===== src/rtl/pipe_ctrl.sv =====
// pipe_ctrl: pipeline hazard / redirect controller for a six-stage in-order core.
// Per-stage hold vector (stall_o) with MEM > EX > ID priority, a one-cycle flush
// pulse carrying the redirect PC, and a MEMWAIT state that holds the pipe while a
// bus access is outstanding. A flush that arrives while the pipe is held on memory
// is remembered and issued as soon as the access completes.
// Optional feature: define PIPE_CTRL_WATCHDOG_EN to add an 8-bit MEMWAIT watchdog
// that abandons the wait after TIMEOUT_CYCLES and pulses timeout_o.
module pipe_ctrl #(
   parameter int unsigned TIMEOUT_CYCLES = 255,
   parameter int unsigned PC_W           = 32
) (
   input  logic            clk,
   input  logic            rst,
   input  logic            stallreq_id_i,
   input  logic            stallreq_ex_i,
   input  logic            mem_req_i,
   input  logic            mem_ack_i,
   input  logic            flush_req_i,
   input  logic [PC_W-1:0] flush_pc_i,
   output logic [5:0]      stall_o,
   output logic            flush_o,
   output logic [PC_W-1:0] new_pc_o,
   output logic            timeout_o
);

   typedef enum logic [1:0] {
      RUN     = 2'd0,
      MEMWAIT = 2'd1,
      FLUSH   = 2'd2
   } state_e;

   state_e          state_q;
   logic            pend_q;
   logic [PC_W-1:0] pc_q;
   logic [PC_W-1:0] new_pc_q;
   logic            flush_q;
   logic            mem_hold_d;
   logic            wd_fire_d;

   // The watchdog counter is 8 bits wide, so the limit must fit in 1..255.
   if (TIMEOUT_CYCLES < 1 || TIMEOUT_CYCLES > 255) begin : g_timeout_range_bad
      $error("pipe_ctrl: TIMEOUT_CYCLES must be in 1..255");
   end

`ifdef PIPE_CTRL_WATCHDOG_EN
   // Counter holds the number of MEMWAIT cycles already spent without an ack,
   // so the watchdog fires on the TIMEOUT_CYCLES-th MEMWAIT cycle.
   localparam logic [7:0] WD_LAST = 8'(TIMEOUT_CYCLES - 1);
   logic [7:0] wd_cnt_q;

   assign wd_fire_d = (state_q == MEMWAIT) && !mem_ack_i && (wd_cnt_q == WD_LAST);
   assign timeout_o = wd_fire_d;

   // Watchdog count: cleared on MEMWAIT entry, advanced on each un-acked wait cycle.
   always_ff @(posedge clk or negedge rst) begin
      if (!rst) begin
         wd_cnt_q <= 8'd0;
      end else if (state_q == RUN && mem_hold_d) begin
         wd_cnt_q <= 8'd0;
      end else if (state_q == MEMWAIT && mem_hold_d) begin
         wd_cnt_q <= wd_cnt_q + 8'd1;
      end
   end
`else
   assign wd_fire_d = 1'b0;
   assign timeout_o = 1'b0;
`endif

   // MEM hold: raised by an un-acked access in RUN and kept through MEMWAIT
   // until the ack (or the watchdog) releases it; never asserted in FLUSH.
   always_comb begin
      mem_hold_d = 1'b0;
      case (state_q)
         RUN:     mem_hold_d = mem_req_i && !mem_ack_i;
         MEMWAIT: mem_hold_d = !mem_ack_i && !wd_fire_d;
         default: mem_hold_d = 1'b0;
      endcase
   end

   // Per-stage hold vector, highest-priority requester wins; FLUSH forces release.
   always_comb begin
      stall_o = 6'b000000;
      if (state_q != FLUSH) begin
         if (mem_hold_d) begin
            stall_o = 6'b011111;
         end else if (stallreq_ex_i) begin
            stall_o = 6'b001111;
         end else if (stallreq_id_i) begin
            stall_o = 6'b000111;
         end
      end
   end

   // Control FSM with registered flush pulse and redirect PC.
   always_ff @(posedge clk or negedge rst) begin
      if (!rst) begin
         state_q  <= RUN;
         pend_q   <= 1'b0;
         pc_q     <= '0;
         new_pc_q <= '0;
         flush_q  <= 1'b0;
      end else begin
         flush_q <= 1'b0;
         case (state_q)
            MEMWAIT: begin
               if (flush_req_i) begin
                  pc_q <= flush_pc_i;
               end
               if (!mem_hold_d) begin
                  // Access finished (or abandoned): issue any remembered flush now.
                  if (pend_q || flush_req_i) begin
                     state_q  <= FLUSH;
                     flush_q  <= 1'b1;
                     new_pc_q <= flush_req_i ? flush_pc_i : pc_q;
                     pend_q   <= 1'b0;
                  end else begin
                     state_q <= RUN;
                  end
               end else if (flush_req_i) begin
                  pend_q <= 1'b1;
               end
            end
            FLUSH: begin
               // A request seen during the flush cycle buys one more flush cycle.
               if (flush_req_i) begin
                  pc_q     <= flush_pc_i;
                  new_pc_q <= flush_pc_i;
                  flush_q  <= 1'b1;
               end else begin
                  state_q <= RUN;
               end
            end
            default: begin
               state_q <= RUN;
               if (mem_hold_d) begin
                  state_q <= MEMWAIT;
                  if (flush_req_i) begin
                     pend_q <= 1'b1;
                     pc_q   <= flush_pc_i;
                  end
               end else if (flush_req_i) begin
                  state_q  <= FLUSH;
                  pc_q     <= flush_pc_i;
                  new_pc_q <= flush_pc_i;
                  flush_q  <= 1'b1;
               end
            end
         endcase
      end
   end

   assign flush_o  = flush_q;
   assign new_pc_o = new_pc_q;

endmodule

===== config.mk =====
export PLATFORM = asap7
export DESIGN_NAME = pipe_ctrl
export DESIGN_NICKNAME = d
export VERILOG_FILES = /design/src/rtl/pipe_ctrl.sv
export SDC_FILE = /design/constraint.sdc
export NUM_CORES = 1
export LEC_CHECK = 0
export ABC_AREA = 0
export BUFFER_PORTS_ARGS = -buffer_cell BUFx2_ASAP7_75t_R
export CAP_MARGIN = 20
export CELL_PAD_IN_SITES_DETAIL_PLACEMENT = 1
export CELL_PAD_IN_SITES_GLOBAL_PLACEMENT = 2
export CORE_MARGIN = 1
export CORE_UTILIZATION = 25
export CORNER = WC
export CTS_CLUSTER_SIZE = 28
export DETAILED_ROUTE_END_ITERATION = 8
export PLACE_DENSITY = 0.64
export SYNTH_ARGS = -nofsm -noshare
export SYNTH_HDL_FRONTEND = slang
export SYNTH_SLANG_ARGS = --single-unit

===== constraint.sdc =====
# times in ps, capacitances in fF
create_clock -name clk -period 365 [get_ports clk]
set_input_delay 18.25 -clock clk [delete_from_list [all_inputs] [get_ports clk]]
set_output_delay 18.25 -clock clk [all_outputs]
set_load 2 [all_outputs]

===== asap7_excerpts/config.mk =====
# Excerpt of asap7/config.mk
# A value set with ?= is a default, which the design's own settings replace.
export DONT_USE_CELLS          = *x1p*_ASAP7* *xp*_ASAP7*
export DONT_USE_CELLS          += SDF* ICG*
export IO_PLACER_H             ?= M4
export IO_PLACER_V             ?= M5
export MIN_ROUTING_LAYER       ?= M2
export MIN_CLK_ROUTING_LAYER   ?= M4
export MAX_ROUTING_LAYER       ?= M7

===== asap7_excerpts/tech.lef =====
# Excerpt of asap7/lef/asap7_tech_1x_201209.lef
LAYER M1
  TYPE ROUTING ;
  DIRECTION VERTICAL ;
  PITCH 0.036 ;
  WIDTH 0.018 ;
END M1
LAYER M2
  TYPE ROUTING ;
  DIRECTION HORIZONTAL ;
  WIDTH 0.018 ;
  PITCH 0.045 0.036 ;
END M2
LAYER M3
  TYPE ROUTING ;
  DIRECTION VERTICAL ;
  PITCH 0.036 ;
  WIDTH 0.018 ;
END M3
LAYER M4
  TYPE ROUTING ;
  DIRECTION HORIZONTAL ;
  PITCH 0.048 ;
  WIDTH 0.024 ;
END M4
LAYER M5
  TYPE ROUTING ;
  DIRECTION VERTICAL ;
  PITCH 0.048 ;
  WIDTH 0.024 ;
END M5
LAYER M6
  TYPE ROUTING ;
  DIRECTION HORIZONTAL ;
  PITCH 0.064 ;
  WIDTH 0.032 ;
END M6
LAYER M7
  TYPE ROUTING ;
  DIRECTION VERTICAL ;
  PITCH 0.064 ;
  WIDTH 0.032 ;
  TYPE ROUTING ;
  DIRECTION VERTICAL ;
END M7
# Excerpt of asap7/lef/asap7sc7p5t_28_R_1x_220121a.lef
SITE asap7sc7p5t
  CLASS CORE ;
  SIZE 0.054 BY 0.270 ;
END asap7sc7p5t

===== asap7_excerpts/setRC.tcl =====
# Excerpt of asap7/setRC.tcl
# Resistance in kohm and capacitance in fF, per um of wire. Final timing uses extracted values instead.
set_layer_rc -layer M2 -resistance 4.62311E-02 -capacitance 1.84542E-01
set_layer_rc -layer M3 -resistance 3.63251E-02 -capacitance 1.53955E-01
set_layer_rc -layer M4 -resistance 2.03083E-02 -capacitance 1.89434E-01
set_layer_rc -layer M5 -resistance 1.93005E-02 -capacitance 1.71593E-01
set_layer_rc -layer M6 -resistance 1.18619E-02 -capacitance 1.76146E-01
set_layer_rc -layer M7 -resistance 1.25311E-02 -capacitance 1.47030E-01
set_wire_rc -signal -resistance 3.23151E-02 -capacitance 1.73323E-01
set_wire_rc -clock -resistance 5.13971E-02 -capacitance 1.44549E-01

===== asap7_excerpts/cells.lib =====
/* Excerpt of the cell library that the flow read, with its values unchanged. It holds, for a
   selection of cell families, the type with the most total area after synthesis of run 1. It also
   covers part of the worst setup path after layout of run 1. Some of that path's arcs have their
   delay table, with only the index points near the path's slews and loads. Of an arc's conditions,
   only those that set its delay on the path are kept. All files have the units and conditions of
   the first. Everything else is left out. */
/* asap7/lib/NLDM/asap7sc7p5t_AO_RVT_SS_nldm_211120.lib.gz */
library (asap7sc7p5t_AO_RVT_SS_nldm_211120) {
  delay_model : table_lookup;
  capacitive_load_unit (1,ff);
  leakage_power_unit : "1pW";
  time_unit : "1ps";
  voltage_unit : "1V";
  nom_temperature : 100;
  nom_voltage : 0.63;
  operating_conditions (PVT_0P63V_100C) {
    process : 1;
    temperature : 100;
    voltage : 0.63;
  }
  cell (AO31x2_ASAP7_75t_R) {
    area : 0.23328;
    leakage_power () {
      value : 2994.63;
    }
    pin (Y) {
      direction : output;
      function : "(A1 * A2 * A3) + (B)";
      max_capacitance : 92.16;
    }
    pin (A1) {
      direction : input;
      capacitance : 1.02485;
    }
    pin (A2) {
      direction : input;
      capacitance : 0.952211;
    }
    pin (A3) {
      direction : input;
      capacitance : 0.942882;
    }
    pin (B) {
      direction : input;
      capacitance : 0.85922;
    }
  }
}
/* asap7/lib/NLDM/asap7sc7p5t_INVBUF_RVT_SS_nldm_220122.lib.gz */
library (asap7sc7p5t_INVBUF_RVT_SS_nldm_211120) {
  lu_table_template (delay_template_7x7_x1) {
    variable_1 : input_net_transition;
    variable_2 : total_output_net_capacitance;
  }
  cell (BUFx3_ASAP7_75t_R) {
    area : 0.08748;
    pin (Y) {
      direction : output;
      function : "A";
      max_capacitance : 92.16;
      timing () {
        related_pin : "A";
        timing_sense : positive_unate;
        timing_type : combinational;
        cell_fall (delay_template_7x7_x1) {
          index_1 ("20, 40, 80");
          index_2 ("1.44, 2.88");
          values ( \
            "30.0864, 33.4763", \
            "37.0392, 40.4033", \
            "47.6339, 51.3206" \
          );
        }
      }
    }
    pin (A) {
      direction : input;
      capacitance : 0.587707;
    }
  }
}
/* asap7/lib/NLDM/asap7sc7p5t_OA_RVT_SS_nldm_211120.lib.gz */
library (asap7sc7p5t_OA_RVT_SS_nldm_211120) {
  lu_table_template (delay_template_7x7_x1) {
    variable_1 : input_net_transition;
    variable_2 : total_output_net_capacitance;
  }
  cell (OA211x2_ASAP7_75t_R) {
    area : 0.11664;
    leakage_power () {
      value : 2244.72;
    }
    pin (Y) {
      direction : output;
      function : "(A1 * B * C) + (A2 * B * C)";
      max_capacitance : 92.16;
      timing () {
        related_pin : "B";
        timing_sense : positive_unate;
        timing_type : combinational;
        when : "(A1 * A2 * C)";
        cell_fall (delay_template_7x7_x1) {
          index_1 ("5, 10, 20");
          index_2 ("1.44, 2.88");
          values ( \
            "52.6754, 58.8834", \
            "54.3689, 60.5942", \
            "57.5715, 63.7942" \
          );
        }
      }
    }
    pin (A1) {
      direction : input;
      capacitance : 0.452518;
    }
    pin (A2) {
      direction : input;
      capacitance : 0.481403;
    }
    pin (B) {
      direction : input;
      capacitance : 0.364942;
    }
    pin (C) {
      direction : input;
      capacitance : 0.375156;
    }
  }
  cell (OA21x2_ASAP7_75t_R) {
    area : 0.10206;
    pin (Y) {
      direction : output;
      function : "(A1 * B) + (A2 * B)";
      max_capacitance : 92.16;
      timing () {
        related_pin : "A2";
        timing_sense : positive_unate;
        timing_type : combinational;
        cell_fall (delay_template_7x7_x1) {
          index_1 ("10, 20");
          index_2 ("1.44, 2.88, 5.76");
          values ( \
            "37.5115, 42.8057, 51.4947", \
            "40.2472, 45.5464, 54.2292" \
          );
        }
      }
    }
    pin (A1) {
      direction : input;
      capacitance : 0.513005;
    }
    pin (A2) {
      direction : input;
      capacitance : 0.542924;
    }
    pin (B) {
      direction : input;
      capacitance : 0.531608;
    }
  }
}
/* asap7/lib/NLDM/asap7sc7p5t_SEQ_RVT_SS_nldm_220123.lib */
library (asap7sc7p5t_SEQ_RVT_SS_nldm_220123) {
  lu_table_template (delay_template_7x7) {
    variable_1 : input_net_transition;
    variable_2 : total_output_net_capacitance;
  }
  cell (DFFASRHQNx1_ASAP7_75t_R) {
    area : 0.37908;
    leakage_power () {
      value : 4004.39;
    }
    pin (QN) {
      direction : output;
      function : "IQN";
      max_capacitance : 46.08;
      timing () {
        related_pin : "CLK";
        timing_sense : non_unate;
        timing_type : rising_edge;
        cell_fall (delay_template_7x7) {
          index_1 ("20, 40, 80");
          index_2 ("1.44, 2.88");
          values ( \
            "95.2297, 109.433", \
            "102.134, 116.347", \
            "113.186, 127.4" \
          );
        }
      }
    }
    pin (CLK) {
      direction : input;
      capacitance : 0.433982;
    }
    pin (D) {
      direction : input;
      capacitance : 0.527811;
    }
    pin (RESETN) {
      direction : input;
      capacitance : 0.704025;
    }
    pin (SETN) {
      direction : input;
      capacitance : 1.02641;
    }
    ff (IQN,IQNN) {
      clear : "!SETN";
      clocked_on : "CLK";
      next_state : "!D";
      preset : "!RESETN";
    }
  }
}
/* asap7/lib/NLDM/asap7sc7p5t_SIMPLE_RVT_SS_nldm_211120.lib.gz */
library (asap7sc7p5t_SIMPLE_RVT_SS_nldm_211120) {
  lu_table_template (delay_template_7x7_x1) {
    variable_1 : input_net_transition;
    variable_2 : total_output_net_capacitance;
  }
  cell (OR2x2_ASAP7_75t_R) {
    area : 0.08748;
    pin (Y) {
      direction : output;
      function : "(A) + (B)";
      max_capacitance : 92.16;
      timing () {
        related_pin : "B";
        timing_sense : positive_unate;
        timing_type : combinational;
        cell_fall (delay_template_7x7_x1) {
          index_1 ("10, 20, 40");
          index_2 ("1.44, 2.88, 5.76");
          values ( \
            "35.9717, 41.1937, 49.8034", \
            "38.7949, 44.0292, 52.6406", \
            "45.0362, 50.2291, 58.7949" \
          );
        }
      }
    }
    pin (A) {
      direction : input;
      capacitance : 0.473034;
    }
    pin (B) {
      direction : input;
      capacitance : 0.486821;
    }
  }
}

# Word level (Yosys, flattened, before mapping)
# Cells that the tools add are included.
totals:
  reg_bits: 68
  input_bits: 39
classes:
  eq_ne: 7
  mux: 27
  bitwise_logic: 1
  reduce_logical: 9
ops:
  columns: ["cell", "count"]
  rows:
  - ["two-way mux 32 bit", 5]
  - ["one-hot mux 32 bit (2 select lines)", 1]
  - ["two-way mux 2 bit", 5]
  - ["two-way mux 5 bit", 2]
  - ["two-way mux 1 bit", 8]
  - ["!= test 2 bit, second input constant", 4]
  - ["one-hot mux 1 bit (2 select lines)", 3]
  - ["AND reduction 3 bit", 2]
  - ["two-way mux 4 bit", 1]
  - ["one-hot mux 2 bit (2 select lines)", 1]
  - ["nonzero test 2 bit", 2]
  - ["two-way mux 3 bit", 1]
  - ["equality test 2 x 1 -> 1 bit, second input constant", 1]
  - ["equality test 2 bit, second input constant", 1]
  - ["logical NOT 2 bit", 1]
  - ["!= test 2 x 1 -> 1 bit, second input constant", 1]
  - ["AND reduction 2 bit", 1]
  - ["logical AND 1 bit", 1]
  - ["logical NOT 1 bit", 1]
  - ["logical OR 1 bit", 1]
  - ["NOT 1 bit", 1]

# Depth between registers and ports, before layout
# Gate-level depths: netlist of run 1.
depth:
  depth_word: 5
  depth_mapped: 7
  ltp_nobuf: 4

# Least setup slack after synthesis of run 1
# No wires, ideal clock.
synth_path:
  path_type: "register -> output"
  start: "reg state_q[0]"
  end: "out stall_o[1]"
  arrival_time_ps: 334.7
  t_required_ps: 346.8
  setup_slack_ps: 12.1
  path_stages_with_launch: 8
  cell_sequence: "DFFASRHQNx1 -> BUFx6f -> INVx3 -> OA211x2 -> BUFx2 -> OR2x2 -> OA21x2 -> BUFx2"
synth_via:
  elab_chain_len: 4
synth_lines:
  columns: ["element", "line", "rtl"]
  rows:
  - ["from (decl)", "32", "state_e state_q;"]
  - ["from (signal assigned)", "97", "state_q <= RUN;"]
  - ["from (signal assigned)", "112", "state_q <= FLUSH;"]
  - ["from (signal assigned)", "117", "state_q <= RUN;"]
  - ["equality test 2 x 1 -> 1 bit or logical NOT 2 bit (tied branches)", "73", "case (state_q)"]
  - ["one-hot mux 1 bit (2 select lines)", "73", null]
  - ["two-way mux 5 bit", "84", "if (mem_hold_d) begin"]
  - ["two-way mux 5 bit (*)", "83", "if (state_q != FLUSH) begin"]
  - ["to (decl)", "20", "output logic [5:0] stall_o,"]
# Every way passes the cells marked *; elsewhere a longest branch is shown, timed or not.

# Worst setup path in the final report of run 1
layout_path:
  start: "reg state_q[1]"
  end: "out stall_o[2]"
# Same word-level chain as after synthesis.

# Use of the excerpt's cells after synthesis of run 1
synth_cells_by_type:
  columns: ["cell", "count", "area_um2"]
  rows:
  - ["DFFASRHQNx1", 68, 25.777]
  - ["AO31x2", 28, 6.532]
  - ["OA211x2", 34, 3.966]
  - ["OA21x2", 34, 3.470]
  - ["OR2x2", 29, 2.537]
  - ["BUFx3", 5, 0.437]
  - ["other types (17)", 179, 14.463]
  - ["all cells", 377, 57.183]

# Slew, load and delay along the final worst setup path of run 1
# Loads are pin plus wire capacitance. Wire resistance can move a delay away from a plain table lookup.
layout_launch:
  path_type: "register -> output"
  launch_clock_arrival_ps: 93.0
layout_path_arcs:
  columns: ["cell", "pins", "edge_in_out", "wire_delay_in_ps", "in_slew_ps", "fanout", "load_fF", "cell_delay_ps", "out_arrival_ps"]
  rows:
  - ["DFFASRHQNx1", "CLK->QN", "rise->fall", 0.0, 35.6, 2, 1.69, 103.1, 196.0]
  - ["BUFx3", "A->Y", "fall->fall", 0.2, 47.7, 2, 1.16, 38.4, 234.6]
  - ["OA211x2", "B->Y", "fall->fall", 0.1, 12.7, 2, 2.24, 58.5, 293.2]
  - ["OR2x2", "B->Y", "fall->fall", 0.5, 28.7, 2, 1.19, 40.6, 334.3]
  - ["OA21x2", "A2->Y", "fall->fall", 0.1, 16.1, 3, 2.01, 41.2, 375.6]
  - ["BUFx3", "A->Y", "fall->fall", 0.1, 20.8, 1, 2.23, 32.2, 407.9]
layout_capture:
  arrival_time_ps: 408.1
  t_required_ps: 346.8
  setup_slack_ps: -61.4

==> results of run 1 <==
cells in the mapped netlist, types with 4 or more instances:
master	count	share of area [%]
DFFASRHQNx1	68	45
AO21x2	29	5.2
AND2x2	30	4.6
NOR2x1	4	0.61
BUFx2	27	3.4
BUFx3	5	0.76
NAND2x1	29	4.4
AO31x2	28	11
OA211x2	34	6.9
INVx1	35	2.7
AO21x1	11	1.7
OR2x2	29	4.4
OA21x2	34	6.1
metal layers:
layer | vias to the layer above | part of all wire [%] | global-route usage (%)
M1 | 1585 | - | -
M5 | 0 | 3.4 | 1.98
M7 | - | 0 | 0
M3 | 170 | 47 | 11.6
M2 | 2465 | 44 | 13.9
M6 | 0 | 0 | 0
M4 | 49 | 5.5 | 1.92
registers in the layout, summed over array words and instances (netlist names):
| name | count |
|---|---|
| flush_o | 1 |
| new_pc_o | 32 |
| pc_q | 32 |
| pend_q | 1 |
| state_q | 2 |
worst paths after layout:
kind | from | endpoint | slack [ps] | depth (start not counted)
worst max-delay path | state_q[1] | stall_o[2] | -61 | 5
worst min-delay path | rst | new_pc_o[4] | 2 | 4
worst max register to register | state_q[1] | new_pc_o[15] | -14 | 7
worst min register to register | pc_q[18] | pc_q[18] | 104 | 2
max in group asynchronous | rst | new_pc_o[13] | 299 | 4
min in group clk | flush_pc_i[14] | pc_q[14] | 8 | 4
critical path: stages, from the launching register on:
cell and delay, ps:
DFFASRHQNx1 103, BUFx3 38, OA211x2 59, OR2x2 41, OA21x2 41, BUFx3 32
kinds of logic after synthesis:
group	Yosys count	synth area share (%)
compound gates	141	32.4
buf+inv	72	7.78
flops	68	45.1
other cells	2	0.153
simple gates	94	14.6
power by group:
part | switching (mW) | internal (mW) | total [mW]
Sequential | 0.00799 | 0.170 | 0.179
Combinational | 0.0742 | 0.0801 | 0.155
Clock | 0.0680 | 0.0428 | 0.111
Total | 0.150 | 0.293 | 0.444
per-stage QoR:
step / worst slack, ps / cell area, sq um / total power [mW]
after floorplan: 12.1 / 60.2 / 0.286
after global placement: 3.20 / 68.8 / 0.326
after detailed placement: 0.110 / 68.8 / 0.328
after CTS: -59.4 / 74.4 / 0.448
after global routing: -73.9 / 74.5 / 0.464
final: -61.4 / 74.5 / 0.444
area by class of cell:
type,count,area [sq um]
fill,1301,149
multi-input combinational,235,26.9
inverter,37,1.71
clock inverter,6,0.481
timing repair buffer,151,12.4
tap,110,3.21
sequential,68,25.8
clock buffer,10,0.991
tie,70,3.06
repair_timing:
action | in CTS | in global routing
resized for setup | 12 | 1
endpoints found under the setup margin | 27 | 37
setup buffers | 4 | 0
endpoints found under the hold margin | 81 | 0
hold buffers | 44 | 0
cloned | 2 | 1
==> flow_summary.yaml, run 1 <==
sta:
  fin_worst_skew_ps: 5.75
  finalCriticalPeriod_ps: 426
  fmax_ghz: 2.35
  relSlewSlack_pct: 51.6
  worst_pin_slew_ps: 155
  final.period_utilization_pct: 117
  setup_viol: 37
  hold_violations: 0
  drv_slew: 0
  rsz0062_at_grt: "yes"
  finalWorstSetupSlack_ps: -61.4
  tns_ps: -585
  holdWs_ps: 2.03
finish:
  most-common-layout-cells: "BUFx2 (125), DFFASRHQNx1 (68), TIEHIx1 (68)"
  fin_util_pct: 33.3
  drive_above_1_share_pct: 61.7
  layout.cells.most_common: "BUFx2"
  diodes: 0
  fin_cells: 687
  nNetsFinal: 611
  area_growth_pct: 30.2
worst_setup_path:
  worstPathArrival_ps: 408
  critPathLaunchType: "register"
  cp.required_ps: 347
  end_kind: "output port"
  cp_max_fo: 3
  crit_type: "register to output port"
routing:
  drt_iter0_drc: 65
  wl_m3_microns: 676
  drt-m2-wl_microns: 626
  wl_per_cell_microns: 2.08
  viasPerCell: 6.21
  via_count: 4269
  postRouteAntennaNets: 0
  drt_pass1_iterations: 2
  remaining_drc_errors: 0
  routed_wirelength_mm: 1.43
  dr_wl_m4_microns: 78
placement:
  place.gp.congestion: 0.526
  portBuffers: 76
  dp_hpwl_microns: 980
  dpl.cell_count: 620
pwr:
  power_density_mw_per_mm2: 5970
  power.leakage_nw: 689
  vdd_drop_max_uv: 1520
clock_network:
  cts_tree: "built"
  h-tree-depth: 3
  cts_made_buffers: 9
  root_buffer: "BUFx4"
  cts.sinks: 68
  clockBufferDepth: 2
  clk_pin_slew_ps: 39
  clk_latency_ps: 93
outcome:
  status: "finished with violations"
  violations: "negative setup slack"
synth:
  synth_seq_area_share_pct: 45.1
  synth.distinct_cells: 23
  syn-mean-instance-area_sq_um: 0.152
  synth_cells: 377
  yosys_warnings: 1
  ys_ff_latch: 68
  syn_area_sq_um: 57.2
  synthArstFlopShare_pct: 100
  ys.flop_type: "DFFASRHQNx1"
die:
  die_area_sq_um: 293
  start_util_pct: 25.6
  core_area_sq_um: 224
  die_width_microns: 17.1
  die_h_microns: 17.1
  ios: 79
  rows: 55
flow_run:
  maxCapViolCount: 0
global_route:
  grt.total_usage_pct: 6.00
  grt_max_degree: 32
  overflow: 0
  grt_pass1_vias: 4303
  grt_pass1_wl_mm: 2.23
hold_path:
  min_path_type: "primary input to asynchronous set/reset pin"
Note: power is estimated with default switching activity, not from simulation.
==> run 2, diff against run 1 <==
--- a/config.mk
+++ b/config.mk
@@ -10,7 +10,7 @@
 export CAP_MARGIN = 20
 export CELL_PAD_IN_SITES_DETAIL_PLACEMENT = 1
 export CELL_PAD_IN_SITES_GLOBAL_PLACEMENT = 2
-export CORE_MARGIN = 1
+export CORE_MARGIN = 2.5
 export CORE_UTILIZATION = 25
 export CORNER = WC
 export CTS_CLUSTER_SIZE = 28
@@ -19,3 +19,4 @@
 export SYNTH_ARGS = -nofsm -noshare
 export SYNTH_HDL_FRONTEND = slang
 export SYNTH_SLANG_ARGS = --single-unit
+export TNS_END_PERCENT = 30
==> run 2 against run 1 <==
The flow still finishes with violations (negative setup slack); clock skew up 0.15 ps; fmax rose by 1.7%; cell count grew 0.44%; critical path depth is the same; critical endpoint is now stall_o[1].
==> flow_summary.yaml, run 2 (same netlist as run 1, synthesis figures left out) <==
outcome:
  status: "finished with violations"
  violations: "negative setup slack"
sta:
  worst_pin_slew_ps: 134
  finalWorstSetupSlack_ps: -54.4
  setup_viol: 37
  hold_violations: 0
  tns_ps: -580
  rsz0062_at_grt: "yes"
  fin_worst_skew_ps: 5.90
  relSlewSlack_pct: 58.1
  fmax_ghz: 2.38
  final.period_utilization_pct: 115
  drv_slew: 0
  finalCriticalPeriod_ps: 419
pwr:
  power.leakage_nw: 708
  vdd_drop_max_uv: 1880
  total_power_uw: 460
  power_density_mw_per_mm2: 6130
routing:
  wl_m3_microns: 708
  wl_per_cell_microns: 2.16
  postRouteAntennaNets: 0
  viasPerCell: 6.08
  dr_wl_m4_microns: 123
  drt-m2-wl_microns: 601
  remaining_drc_errors: 0
  routed_wirelength_mm: 1.49
  drt_pass1_iterations: 3
  via_count: 4196
  drt_iter0_drc: 56
  top_layer: "M5"
finish:
  area_growth_pct: 31.4
  drive_above_1_share_pct: 61.9
  fin_util_pct: 33.6
  final_area_sq_um: 75.1
  diodes: 0
  most-common-layout-cells: "BUFx2 (126), DFFASRHQNx1 (68), TIEHIx1 (68)"
  nNetsFinal: 615
  layout.cells.most_common: "BUFx2"
die:
  start_util_pct: 25.6
  die_width_microns: 20.1
  die_h_microns: 20.1
  core_area_sq_um: 224
  die_area_sq_um: 405
  rows: 55
  ios: 79
placement:
  dp_hpwl_mm: 1.05
  place.gp.congestion: 0.513
  dpl_cell_area_sq_um: 68.6
  portBuffers: 76
worst_setup_path:
  worstPathArrival_ps: 401
  path_cells: "BUFx3, OA211x2, OR2x2, OA21x2, BUFx3"
  r2r_slack_ps: -16
  crit_path_frequent_cell: "BUFx3"
  critPathLaunchType: "register"
  critPathSlowestCell: "DFFASRHQNx1"
  crit_type: "register to output port"
  slowest_delay_ps: 99
  cp.required_ps: 347
  cp_max_fo: 3
  end_kind: "output port"
clock_network:
  cts_tree: "built"
  clk_latency_ps: 92
  root_buffer: "BUFx4"
  clk_pin_slew_ps: 35
  h-tree-depth: 3
  cts_made_buffers: 9
  clockBufferDepth: 2
  cts.sinks: 68
global_route:
  grt_pass1_vias: 4185
  grt.total_usage_pct: 4.42
  overflow: 0
  grt_max_degree: 37
  grt_pass1_wl_mm: 2.28
hold_path:
  min_path_type: "primary input to register"
flow_run:
  maxCapViolCount: 0
[run 2: changes by cell type in the layout (fill, tap and decap cells not counted), sizes merged]
cell | before | now
BUF | 161 | 168
INV | 43 | 39
[run 2: stage by stage]
stage / hold WS [ps] / worst slack (ps) / cells
floorplan: -10.0 / 12.1 / 445
global placement: 37.7 / 10.2 / 620
detailed placement: 36.8 / 2.48 / 620
CTS: 0.233 / -61.1 / 685
global route: 1.66 / -74.8 / 690
finish: 9.43 / -54.4 / 690
[run 2: area by class of cell]
class / instances / area (sq um)
Clock inverter: 2 / 0.190
Clock buffer: 13 / 1.57
Tie cell: 70 / 3.06
Sequential cell: 68 / 25.8
Tap cell: 110 / 3.21
Fill cell: 1287 / 149
Inverter: 37 / 1.71
Timing Repair Buffer: 155 / 12.8
Multi-Input combinational cell: 235 / 26.9
[run 2: path summary, 6_finish.rpt]
path / start / to / cells after the start
setup / recovery: state_q[1] / stall_o[1] / 5
hold / removal: flush_pc_i[23] / pc_q[23] / 4
setup reg to reg: state_q[0] / new_pc_o[26] / 7
hold reg to reg: pc_q[29] / pc_q[29] / 2
max in group asynchronous: rst / new_pc_o[30] / 5
min in group asynchronous: rst / state_q[0] / 5
[run 2: per-layer routing]
metal	vias to the layer above	GRT usage, %
M3	151	8.68
M7	-	0
M6	0	0
M1	1592	-
M2	2403	9.38
M5	0	1.36
M4	50	2.17
[run 2: what timing repair did]
item | in CTS | in global routing
endpoints found under the hold margin | 78 | 7
setup buffers | 4 | 2
gates resized for setup | 16 | 10
setup endpoints to repair | 23 | 37
gates cloned | 1 | 2
hold buffers | 45 | 2
pin swaps | 1 | 2
[run 2: where the power goes]
group          internal (mW)  switching, mW
logic                 0.0807         0.0735
registers              0.171        0.00807
clock network         0.0643         0.0626
total                  0.316          0.144
[run 2: critical path: cells and delay by family (launching register included)]
family / cells / cell delay, ps
flip-flops: 1 / 99
AO/OA/AOI/OAI: 2 / 98
buffers and inverters: 2 / 72
AND/OR/NAND/NOR: 1 / 39
